### config.mk
export PLATFORM = ihp-sg13g2
export DESIGN_NAME = cos_taylor_ctrl
export DESIGN_NICKNAME = d
export VERILOG_FILES = /design/src/rtl/cos_pkg.sv /design/src/rtl/cos_coef_rom.sv /design/src/rtl/cos_taylor_ctrl.sv
export SDC_FILE = /design/constraint.sdc
export NUM_CORES = 1
export LEC_CHECK = 0
export ABC_AREA = 0
export BUFFER_PORTS_ARGS = -buffer_cell sg13g2_buf_2
export CAP_MARGIN = 15
export CORE_ASPECT_RATIO = 0.7
export CORE_MARGIN = 25
export CORE_UTILIZATION = 40
export DETAILED_ROUTE_END_ITERATION = 8
export SLEW_MARGIN = 0
export SYNTH_ARGS = -nofsm -noshare
export SYNTH_HDL_FRONTEND = slang
export SYNTH_SLANG_ARGS = --single-unit
### constraint.sdc
create_clock -name clk -period 2 [get_ports clk]
set_input_delay 0.5 -clock clk [delete_from_list [all_inputs] [get_ports clk]]
set_output_delay 0.5 -clock clk [all_outputs]
set_load 0.02 [all_outputs]
### src/rtl/cos_pkg.sv
// cos_pkg: shared widths, constants, state encoding and Taylor coefficients for cos_taylor_ctrl
package cos_pkg;
    localparam int Q16_W = 17;
    localparam logic [Q16_W-1:0] ONE = 17'd65536;
    localparam logic [Q16_W-1:0] X_MAX = 17'd92681;
    typedef enum logic [2:0] {IDLE, SQ, MULX2, MULC, ACC, DONE} state_t;
    // index 0 is a dummy so k maps straight onto the table
    localparam logic [8:0][Q16_W-1:0] COEF = {
        17'd273, 17'd360, 17'd496, 17'd728, 17'd1170, 17'd2185, 17'd5461, 17'd32768, 17'd0
    };
endpackage

### src/rtl/cos_coef_rom.sv
// cos_coef_rom: combinational k -> round(65536/((2k-1)(2k))) lookup
module cos_coef_rom
    import cos_pkg::*;
(
    input  logic [3:0]       k,
    output logic [Q16_W-1:0] coef
);
    always_comb coef = (k <= 4'd8) ? COEF[k] : '0;
endmodule

### src/rtl/cos_taylor_ctrl.sv
// cos_taylor_ctrl: Q1.16 cos(x) Taylor sequencer driving one external booth multiplier.
// Optional macro COS_EARLY_EXIT_EN stops the series once a term truncates to zero.
module cos_taylor_ctrl
    import cos_pkg::*;
#(
    parameter int NTERMS  = 5,
    parameter int MUL_LAT = 1
) (
    input  logic              clk,
    input  logic              rst,
    input  logic              start,
    input  logic [Q16_W-1:0]  x_in,
    output logic              busy,
    output logic              done,
    output logic              range_err,
    output logic [17:0]       cos_out,
    output logic [Q16_W-1:0]  mul_multiplier,
    output logic [Q16_W-1:0]  mul_multiplicand,
    input  logic [33:0]       mul_sum
);
    localparam int CW = $clog2(MUL_LAT + 1);
    localparam logic [CW-1:0] LAT = CW'(MUL_LAT);
    state_t           state;
    logic [Q16_W-1:0] x2, term, coef, prod;
    logic [17:0]      acc, acc_nx;
    logic [3:0]       k;
    logic [CW-1:0]    cnt;
    logic             last, fin;
    logic             unused_bits;
    cos_coef_rom u_rom (.k(k), .coef(coef));
    assign prod        = mul_sum[32:16];
    assign unused_bits = ^{mul_sum[33], mul_sum[15:0]};
    assign last        = cnt == '0;
    assign acc_nx      = k[0] ? acc - {1'b0, term} : acc + {1'b0, term};
`ifdef COS_EARLY_EXIT_EN
    assign fin = (k == 4'(NTERMS)) || (term == '0);
`else
    assign fin = k == 4'(NTERMS);
`endif
    always_ff @(posedge clk) begin
        if (rst) begin
            state            <= IDLE;
            busy             <= 1'b0;
            done             <= 1'b0;
            range_err        <= 1'b0;
            cos_out          <= '0;
            mul_multiplier   <= '0;
            mul_multiplicand <= '0;
            x2               <= '0;
            term             <= '0;
            acc              <= '0;
            k                <= '0;
            cnt              <= '0;
        end else begin
            done <= 1'b0;
            case (state)
                IDLE: if (start) begin
                    busy <= 1'b1;
                    if (x_in > X_MAX) begin
                        state     <= DONE;
                        done      <= 1'b1;
                        range_err <= 1'b1;
                        cos_out   <= '0;
                    end else begin
                        state            <= SQ;
                        term             <= ONE;
                        acc              <= {1'b0, ONE};
                        k                <= 4'd1;
                        cnt              <= LAT;
                        mul_multiplier   <= x_in;
                        mul_multiplicand <= x_in;
                    end
                end
                SQ: if (last) begin
                    state            <= MULX2;
                    x2               <= prod;
                    cnt              <= LAT;
                    mul_multiplier   <= term;
                    mul_multiplicand <= prod;
                end else cnt <= cnt - 1'b1;
                MULX2: if (last) begin
                    state            <= MULC;
                    cnt              <= LAT;
                    mul_multiplier   <= prod;
                    mul_multiplicand <= coef;
                end else cnt <= cnt - 1'b1;
                MULC: if (last) begin
                    state <= ACC;
                    term  <= prod;
                end else cnt <= cnt - 1'b1;
                ACC: begin
                    acc <= acc_nx;
                    if (fin) begin
                        state            <= DONE;
                        done             <= 1'b1;
                        range_err        <= 1'b0;
                        cos_out          <= acc_nx;
                        mul_multiplier   <= '0;
                        mul_multiplicand <= '0;
                    end else begin
                        state            <= MULX2;
                        k                <= k + 4'd1;
                        cnt              <= LAT;
                        mul_multiplier   <= term;
                        mul_multiplicand <= x2;
                    end
                end
                DONE: begin
                    state <= IDLE;
                    busy  <= 1'b0;
                end
                default: state <= IDLE;
            endcase
        end
    end
endmodule

==> results of run 1 <==
-- where the power goes --
part | internal (mW) | switching [mW] | total [mW]
Clock | 2.37 | 0.990 | 3.36
Combinational | 0.768 | 1.04 | 1.81
Sequential | 3.77 | 0.0920 | 3.86
Total | 6.91 | 2.12 | 9.04
-- worst min path at each step --
stage | startpoint | to | slack (ns) | cells after the start
after floorplan | x2[12] | x2[12] | 0.28 | 2
after global placement | cos_out[16] | cos_out[16] | 0.28 | 2
after detailed placement | cos_out[3] | cos_out[3] | 0.29 | 2
after CTS | cos_out[16] | cos_out[16] | 0.29 | 2
after global routing | mul_sum[25] | term[9] | 0.31 | 3
final | cos_out[16] | cos_out[16] | 0.30 | 2
-- cells by family after synthesis --
family,share of synthesized area
AO/OA/AOI/OAI,0.1978
XOR/XNOR,0.03859
buffers and inverters,0.08114
flip-flops,0.4275
multiplexers,0.008906
other,0.0004948
AND/OR/NAND/NOR,0.2455
-- placed cells by master (no fill, tap or decap), drive strengths merged, types with 11 or more instances in the layout --
| cell type | netlist | final |
|---|---|---|
| o21ai | 62 | 62 |
| buf | 92 | 445 |
| xnor2 | 37 | 37 |
| dfrbpq | 128 | 128 |
| a21oi | 149 | 149 |
| nor3 | 26 | 26 |
| and2 | 25 | 25 |
| nand3b | 11 | 11 |
| a21o | 17 | 17 |
| tiehi | 1 | 128 |
| or2 | 11 | 11 |
| nor2 | 104 | 104 |
| inv | 35 | 35 |
| nand2b | 36 | 36 |
| a221oi | 30 | 30 |
| nand3 | 39 | 39 |
| nor2b | 13 | 13 |
| nand2 | 103 | 103 |
| a22oi | 30 | 30 |
-- metrics by stage --
stage | instance area [µm²] | TNS [ns] | worst slack [ns] | util
CTS | 19590 | -1.162 | -0.1120 | 0.5412
floorplan | 15610 | 0 | 0.005712 | -
finish | 19810 | -3.410 | -0.2168 | 0.5474
global placement | 17490 | -16.21 | -0.2221 | 0.4833
detailed placement | 17490 | -21.34 | -0.2926 | 0.4833
global route | 19810 | -6.673 | -0.3542 | 0.5474
-- cell type report --
cell class	count	area (µm²)	area share
clock buffers	50	1511	0.07628
tie cells	128	929.0	0.04689
repair buffers	395	3534	0.1784
inverters	35	203.2	0.01026
flip-flops and latches	128	6278	0.3169
multi-input cells	744	7357	0.3713
-- timing repair --
item | CTS | global route
gates resized for setup | 27 | 32
endpoints found under the setup margin | 24 | 73
pin swaps | 44 | 53
setup buffers | 60 | 25
-- worst max-delay path, delay by kind of cell, from the launching register on --
kind | cells | cell delay, ns
DFF | 1 | 0.19
buffers and inverters | 9 | 0.82
AOI/OAI and AO/OA | 5 | 0.48
xor gates and xnor gates | 1 | 0.16
and+or+nand+nor | 4 | 0.44
-- routing by layer --
layer / vias up / global-route usage / share of wire
Metal5: - / 0 / 0.0018
Metal4: 9 / 0 / 0.035
Metal3: 267 / 0.1414 / 0.46
Metal2: 3778 / 0.1853 / 0.51
Metal1: 4405 / - / -
==> flow_summary.yaml, run 1 <==
drt:
  routedWlPerCell_um: 24.74
  routed_wl_mm: 36.62
  ant_nets: 0
  wl_metal4_mm: 1.281
  dr.pass1.iters: 4
  metal2_length_mm: 18.54
  drc: 0
  vias: 8459
  wl_metal3_mm: 16.73
  drtIter0Drc: 529
  viasPerCell: 5.716
setup_path:
  worstSetupEndpointType: "register"
  worstPathRequired_ns: 2.23
  worstPathArrival_ns: 2.45
  setup.worst_path.end: "acc[10]"
  critPathKind: "reg -> reg"
  timing.rr.start: "term[0]"
  cp_max_fo: 6
  crit_path_start_kind: "register"
  crit_path_top_delay_cell: "dfrbpq_2"
  critPathLaunch: "term[0]"
  cpPeakStageDelay_ns: 0.19
  critPathMostFrequentCell: "buf_8"
  path_cells: "buf_8, buf_8, nand2b_1, buf_1, nand4_1, o21ai_1, nor4_2, buf_8, buf_4, buf_8, a221oi_1, o21ai_1, buf_1, buf_2, a21oi_2, xnor2_1, buf_1, nand3b_1, a21oi_1"
  worstRegToRegCells: 19
  regToRegSetupSlack_ns: -0.22
  r2r-end: "acc[10]"
final_layout:
  layout.nets: 1535
  fin_cells: 1480
  antennaDiodeCount: 0
  drive_above_1_share: 0.1784
  area_delta_synth_final_pct: 35.06
  nFillCells: 2089
power:
  p_per_area_mw_per_mm2: 456.1
  vdd_drop_max_mv: 24.96
  leakagePower_nw: 1137
  total_power_mw: 9.038
logic_synthesis:
  ys.flop_type: "dfrbpq_1"
  avgSynthCellArea_um2: 14.65
  synthDistinctLibCells: 42
  yosysTopAreaCell: "dfrbpq_1"
  yosysSeqAreaShare: 0.4275
  synthesis.area_mm2: 0.01467
  synth.area.top_cells: "dfrbpq_1 43%, a21oi_1 9.1%, nor2_1 5.0%"
  yosysTopAreaCellShare: 0.4275
  ys_warn_count: 1
  synth_seq_cells: 128
  synth_cells: 1001
  yosysMostFrequentCell: "a21oi_1"
  synth_common_cells: "147 x a21oi_1, 128 x dfrbpq_1, 102 x nor2_1"
grt:
  grt_pass1_wl_mm: 55.94
  gr-total-overflow: 0
  grt_max_degree: 17
  grt_use_total: 0.08074
  first_global_vias: 8579
  antenna_found_initial: 0
die:
  fp-row-count: 42
  core_mm2: 0.03620
  n_tap_cell: 0
  dieArea_mm2: 0.05863
  initial_core_util: 0.4053
  dieHeight_um: 210.2
  ios: 109
  fp.dieW_um: 278.9
timing:
  max_freq_ghz: 0.4511
  finClkSkew_ns: 0.007109
  layout_setup_ws_ns: -0.2168
  setup_viol_count_final: 23
  drv_slew: 0
  finalHoldViolations: 0
  worstMarginPinSlew_ns: 0.4185
  hold_slack_ns: 0.2962
  period_needed_ns: 2.217
  rsz0062_at_grt: "yes"
  slew_headroom: 0.8331
  min_period_over_period: 1.108
  drv_fanout: 1
outcome:
  violations: "max-fanout violations, negative setup slack"
  outcome: "finished, violations left"
placement:
  gp_congestion: 0.4820
  io_buffers: 91
  hpwl_mm: 28.27
  place_inst: 1364
clocking:
  cts.path.max_buffers: 3
  clk_pin_slew_ns: 0.03
  h-tree-depth: 5
  ctsHoldBuffers: 0
  cts_buffers: 49
  clk-insertion-delay-late_ns: 0.37
  cts_tree: "built"
  root_buffer: "buf_8"
  cts_sinks: 128
hold_path:
  min_path_type: "reg -> reg"
job:
  drv_cap: 0
(Power assumes the default switching activity.)
==> run 2, diff against run 1 <==
- ABC_AREA: 0 -> 1
- BUFFER_PORTS_ARGS: -buffer_cell sg13g2_buf_2 -> -buffer_cell sg13g2_buf_4
- CELL_PAD_IN_SITES_DETAIL_PLACEMENT: not set -> 0
- CELL_PAD_IN_SITES_GLOBAL_PLACEMENT: not set -> 1
- PLACE_DENSITY_LB_ADDON: not set -> 0.1
==> run 2 against run 1 <==
- the run still ends with max-fanout violations, negative setup slack unresolved
- non-clock buffer count shrank 77
- synthesized cell count shrank 15%
- utilization grew 4.7 points
- routed wire length shrank 16%
- first-iteration DRC count shrank 42%
- combinational power grew to 3.6 times the previous value
- sequential share of layout area grew 3.2 points
- clock skew grew 0.0051 ns
- fmax shrank 6.6%
==> flow_summary.yaml, run 2 <==
outcome:
  outcome: "finished, violations left"
  violations: "max-fanout violations, negative setup slack"
logic_synthesis:
  yosysTopAreaCellShare: 0.5013
  yosysMostFrequentCell: "a21oi_1"
  synth_cells: 852
  synth_common_cells: "136 x a21oi_1, 128 x dfrbpq_1, 92 x o21ai_1"
  ys.flop_type: "dfrbpq_1"
  avgSynthCellArea_um2: 14.68
  synth.area.top_cells: "dfrbpq_1 50%, a21oi_1 9.9%, o21ai_1 6.7%"
  yosysSeqAreaShare: 0.5013
  synth_seq_cells: 128
  synthesis.area_mm2: 0.01251
  synthDistinctLibCells: 30
  yosysTopAreaCell: "dfrbpq_1"
  ys_warn_count: 1
power:
  vdd_drop_max_mv: 20.22
  p_per_area_mw_per_mm2: 825.6
  leakagePower_nw: 876.3
final_layout:
  drive_above_1_share: 0.1802
  nFillCells: 1696
  area_delta_synth_final_pct: 43.88
  layout_commonest_cell: "buf_1"
  layout.nets: 1359
  fin_util: 0.5946
  mostFrequentLayoutCells: "195 x buf_1, 129 x a21oi_1, 128 x tiehi"
  antennaDiodeCount: 0
  seq_area_mm2: 0.006276
  multiInputGateArea_mm2: 0.005568
  fin_cells: 1304
drt:
  vias: 6867
  viasPerCell: 5.266
  dr.pass1.iters: 4
  ant_nets: 0
  routedWlPerCell_um: 23.53
  drtIter0Drc: 309
  drc: 0
  routed_wl_mm: 30.68
timing:
  rsz0062_at_grt: "yes"
  layout_setup_ws_ns: -0.3747
  drv_fanout: 1
  worstMarginPinSlew_ns: 0.3128
  period_needed_ns: 2.375
  slew_headroom: 0.8752
  drv_slew: 0
  setup_viol_count_final: 16
  finalHoldViolations: 0
  finClkSkew_ns: 0.01216
  max_freq_ghz: 0.4211
  min_period_over_period: 1.187
grt:
  gr-total-overflow: 0
  first_global_vias: 7298
  grt_max_degree: 17
  antenna_found_initial: 0
  grt_pass1_wl_mm: 47.35
  grt_use_total: 0.07881
die:
  n_tap_cell: 0
  fp-row-count: 38
  ios: 109
  dieHeight_um: 198.0
  dieArea_mm2: 0.05174
  core_mm2: 0.03027
  fp.dieW_um: 261.4
  initial_core_util: 0.4133
placement:
  hpwl_mm: 24.19
  place_inst: 1223
  gp_congestion: 0.5216
  io_buffers: 91
clocking:
  clk_pin_slew_ns: 0.02
  h-tree-depth: 5
  cts_tree: "built"
  cts_sinks: 128
  clk-insertion-delay-late_ns: 0.37
  ctsHoldBuffers: 0
  cts_buffers: 49
  root_buffer: "buf_8"
  cts.path.max_buffers: 3
setup_path:
  cpPeakStageDelay_ns: 0.19
  crit_path_top_delay_cell: "dfrbpq_2"
  crit_path_start_kind: "register"
  worstPathArrival_ns: 2.61
  critPathKind: "reg -> reg"
  critPathMostFrequentCell: "buf_1"
  cp_max_fo: 3
  worstSetupEndpointType: "register"
  worstPathRequired_ns: 2.24
job:
  drv_cap: 0
hold_path:
  min_path_type: "reg -> reg"
[run 2: layer usage]
metal	track usage	wire length (µm)
Metal4	0	457
Metal2	0.1765	15370
Metal3	0.1420	14830
Metal5	0	24
[run 2: layout make-up]
| class | instances | area share |
|---|---|---|
| flip-flops and latches | 128 | 0.3487 |
| multi-input cells | 591 | 0.3094 |
| repair buffers | 318 | 0.1788 |
| tie cells | 128 | 0.05162 |
| inverters | 89 | 0.02742 |
| clock buffers | 50 | 0.08398 |
[run 2: cells by family after synthesis]
family / after synthesis / share of synthesized area
flops: 128 / 0.5013
compound gates: 258 / 0.1980
buf+inv: 132 / 0.06426
simple gates: 313 / 0.2127
xor+xnor: 20 / 0.02321
other cells: 1 / 0.0005802
[run 2: worst paths after layout]
| kind | from | endpoint | slack (ns) | depth (start not counted) |
|---|---|---|---|---|
| hold reg to reg | x2[7] | x2[7] | 0.29 | 2 |
| setup reg to reg | k[0] | acc[7] | -0.37 | 27 |
| setup / recovery | k[0] | acc[7] | -0.37 | 27 |
| hold / removal | x2[7] | x2[7] | 0.29 | 2 |
[run 2: worst max-delay path, delay by kind of cell, from the launching register on]
| kind | cells | cell delay, ns |
|---|---|---|
| buffers and inverters | 15 | 0.94 |
| DFF | 1 | 0.19 |
| and+or+nand+nor | 9 | 0.71 |
| xor gates and xnor gates | 2 | 0.33 |
| AOI/OAI and AO/OA | 1 | 0.08 |
[run 2: per-stage QoR]
stage | power [mW] | hold slack [ns] | worst slack, ns | TNS, ns | area, µm²
CTS | 14.80 | 0.2873 | -0.3302 | -3.905 | 17890
global placement | 10.98 | 0.2774 | -0.3251 | -14.71 | 16070
floorplan | 8.332 | 0.2661 | -0.03503 | -0.1058 | 13440
global route | 15.86 | 0.2989 | -0.5994 | -8.211 | 18000
finish | 14.86 | 0.2868 | -0.3747 | -4.210 | 18000
detailed placement | 11.08 | 0.2807 | -0.3500 | -14.50 | 16090
[run 2: power by group]
group          total (mW)  switching (mW)  internal (mW)
sequential           4.93           0.329           4.60
combinational        6.58            3.68           2.90
clock                3.35           0.980           2.37
[run 2: timing repair]
action | 4_1_cts | 5_1_grt
pin swaps | 7 | 13
setup endpoints to repair | 12 | 36
gates resized for setup | 23 | 22
setup buffers | 33 | 8
==> run 3, diff against run 2 <==
- ABC_AREA: 1 -> not set
==> run 3 against run 2 <==
- the flow still finishes with violations (max-fanout violations, negative setup slack)
- flip-flop and latch count unchanged
- critical path depth down 14
- worst hold slack worse by 0.00098 ns
- routed wire length grew 21%
- design area grew 11%
- largest cell class is now multi-input combinational cells
- largest power group is now sequential cells
==> flow_summary.yaml, run 3 (synthesis gave the netlist of run 1 again) <==
timing:
  layout_setup_ws_ns: -0.1410
  max_freq_ghz: 0.4671
  drv_fanout: 1
  hold_slack_ns: 0.2858
  slew_headroom: 0.8086
  drv_slew: 0
  setup_viol_count_final: 19
  finClkSkew_ns: 0.005778
  min_period_over_period: 1.071
  rsz0062_at_grt: "yes"
  period_needed_ns: 2.141
  worstMarginPinSlew_ns: 0.4798
  finalHoldViolations: 0
hold_path:
  min_path_type: "reg -> reg"
setup_path:
  worstPathRequired_ns: 2.22
  worstPathArrival_ns: 2.36
  cpPeakStageDelay_ns: 0.21
  cp_max_fo: 6
  crit_path_start_kind: "register"
  crit_path_top_delay_cell: "dfrbpq_2"
  critPathKind: "reg -> reg"
  worstSetupEndpointType: "register"
  path_cells: "nor4_2, buf_8, nand4_1, buf_2, o21ai_1, xnor2_1, nand4_1, and3_2, and4_2, nor3_2, and4_2, o21ai_1, a221oi_1"
final_layout:
  layout_commonest_cell: "buf_1"
  nFillCells: 2093
  area_delta_synth_final_pct: 36.08
  fin_cells: 1445
  drive_above_1_share: 0.1744
  antennaDiodeCount: 0
  design_area_mm2: 0.01996
  layout.nets: 1500
  mostFrequentLayoutCells: "214 x buf_1, 134 x a21oi_1, 128 x tiehi"
die:
  fp-row-count: 42
  dieHeight_um: 210.2
  ios: 109
  dieArea_mm2: 0.05863
  core_mm2: 0.03620
  n_tap_cell: 0
  initial_core_util: 0.4053
  fp.dieW_um: 278.9
drt:
  dr.pass1.iters: 4
  vias: 8093
  routedWlPerCell_um: 25.69
  drc: 0
  drtIter0Drc: 324
  viasPerCell: 5.601
  ant_nets: 0
  routed_wl_mm: 37.12
placement:
  place_inst: 1357
  hpwl_mm: 29.74
  place_area_mm2: 0.01794
  gp_congestion: 0.4922
  io_buffers: 91
clocking:
  cts_buffers: 49
  cts_tree: "built"
  cts.path.max_buffers: 3
  cts_sinks: 128
  root_buffer: "buf_8"
  h-tree-depth: 5
  ctsHoldBuffers: 0
  clk_pin_slew_ns: 0.03
  clk-insertion-delay-late_ns: 0.37
power:
  vdd_drop_max_mv: 11.75
  p_per_area_mw_per_mm2: 454.5
  leakagePower_nw: 1136
grt:
  grt_max_degree: 17
  antenna_found_initial: 0
  grt_pass1_wl_mm: 57.04
  grt_use_total: 0.08353
  gr-total-overflow: 0
  first_global_vias: 8552
outcome:
  outcome: "finished, violations left"
  violations: "max-fanout violations, negative setup slack"
job:
  drv_cap: 0
-- run 3: worst max-delay path: cells and delay by family (launching register included) --
family | cells | cell delay, ns
AND/OR/NAND/NOR | 7 | 1.00
XOR/XNOR | 1 | 0.17
flip-flops | 1 | 0.21
buffers and inverters | 2 | 0.25
AO/OA/AOI/OAI | 3 | 0.36
-- run 3: path summary, 6_finish.rpt --
kind / slack (ns) / depth (start not counted) / end / startpoint
setup reg to reg: -0.14 / 13 / acc[16] / term[1]
setup / recovery: -0.14 / 13 / acc[16] / term[1]
hold reg to reg: 0.29 / 2 / cos_out[17] / cos_out[17]
hold / removal: 0.29 / 2 / cos_out[17] / cos_out[17]
-- run 3: area by class of cell --
type                    instances  area [µm²]  share of cell area
clock buffers                  50        1511             0.07571
inverters                      35       203.2             0.01018
multi-input cells             744        7336              0.3675
flip-flops and latches        128        6281              0.3147
tie cells                     128       929.0             0.04654
repair buffers                360        3701              0.1854
-- run 3: report_power, final --
part	internal, mW	switching, mW
logic	0.790	1.03
registers	3.77	0.108
clock network	2.37	0.998
total	6.93	2.14
-- run 3: timing repair --
item / 4_1_cts / 5_1_grt
endpoints found under the setup margin: 24 / 74
gates resized for setup: 31 / 15
setup buffers: 32 / 13
pin swaps: 44 / 31
-- run 3: metal layers --
layer	up-vias	global-route usage	wire length, µm
Metal5	-	0	0
Metal2	3653	0.1828	18280
Metal3	105	0.1535	18330
Metal4	0	0	507
Metal1	4335	-	-
-- run 3: per-stage QoR --
stage | power (mW) | util | setup TNS (ns) | setup slack (ns)
finish | 9.073 | 0.5515 | -0.9817 | -0.1410
global route | 9.424 | 0.5515 | -4.481 | -0.2841
CTS | 9.092 | 0.5482 | -0.6579 | -0.1114
detailed placement | 5.668 | 0.4955 | -27.71 | -0.3470
global placement | 5.652 | 0.4955 | -28.41 | -0.3511
floorplan | 4.885 | - | 0 | 0.005712
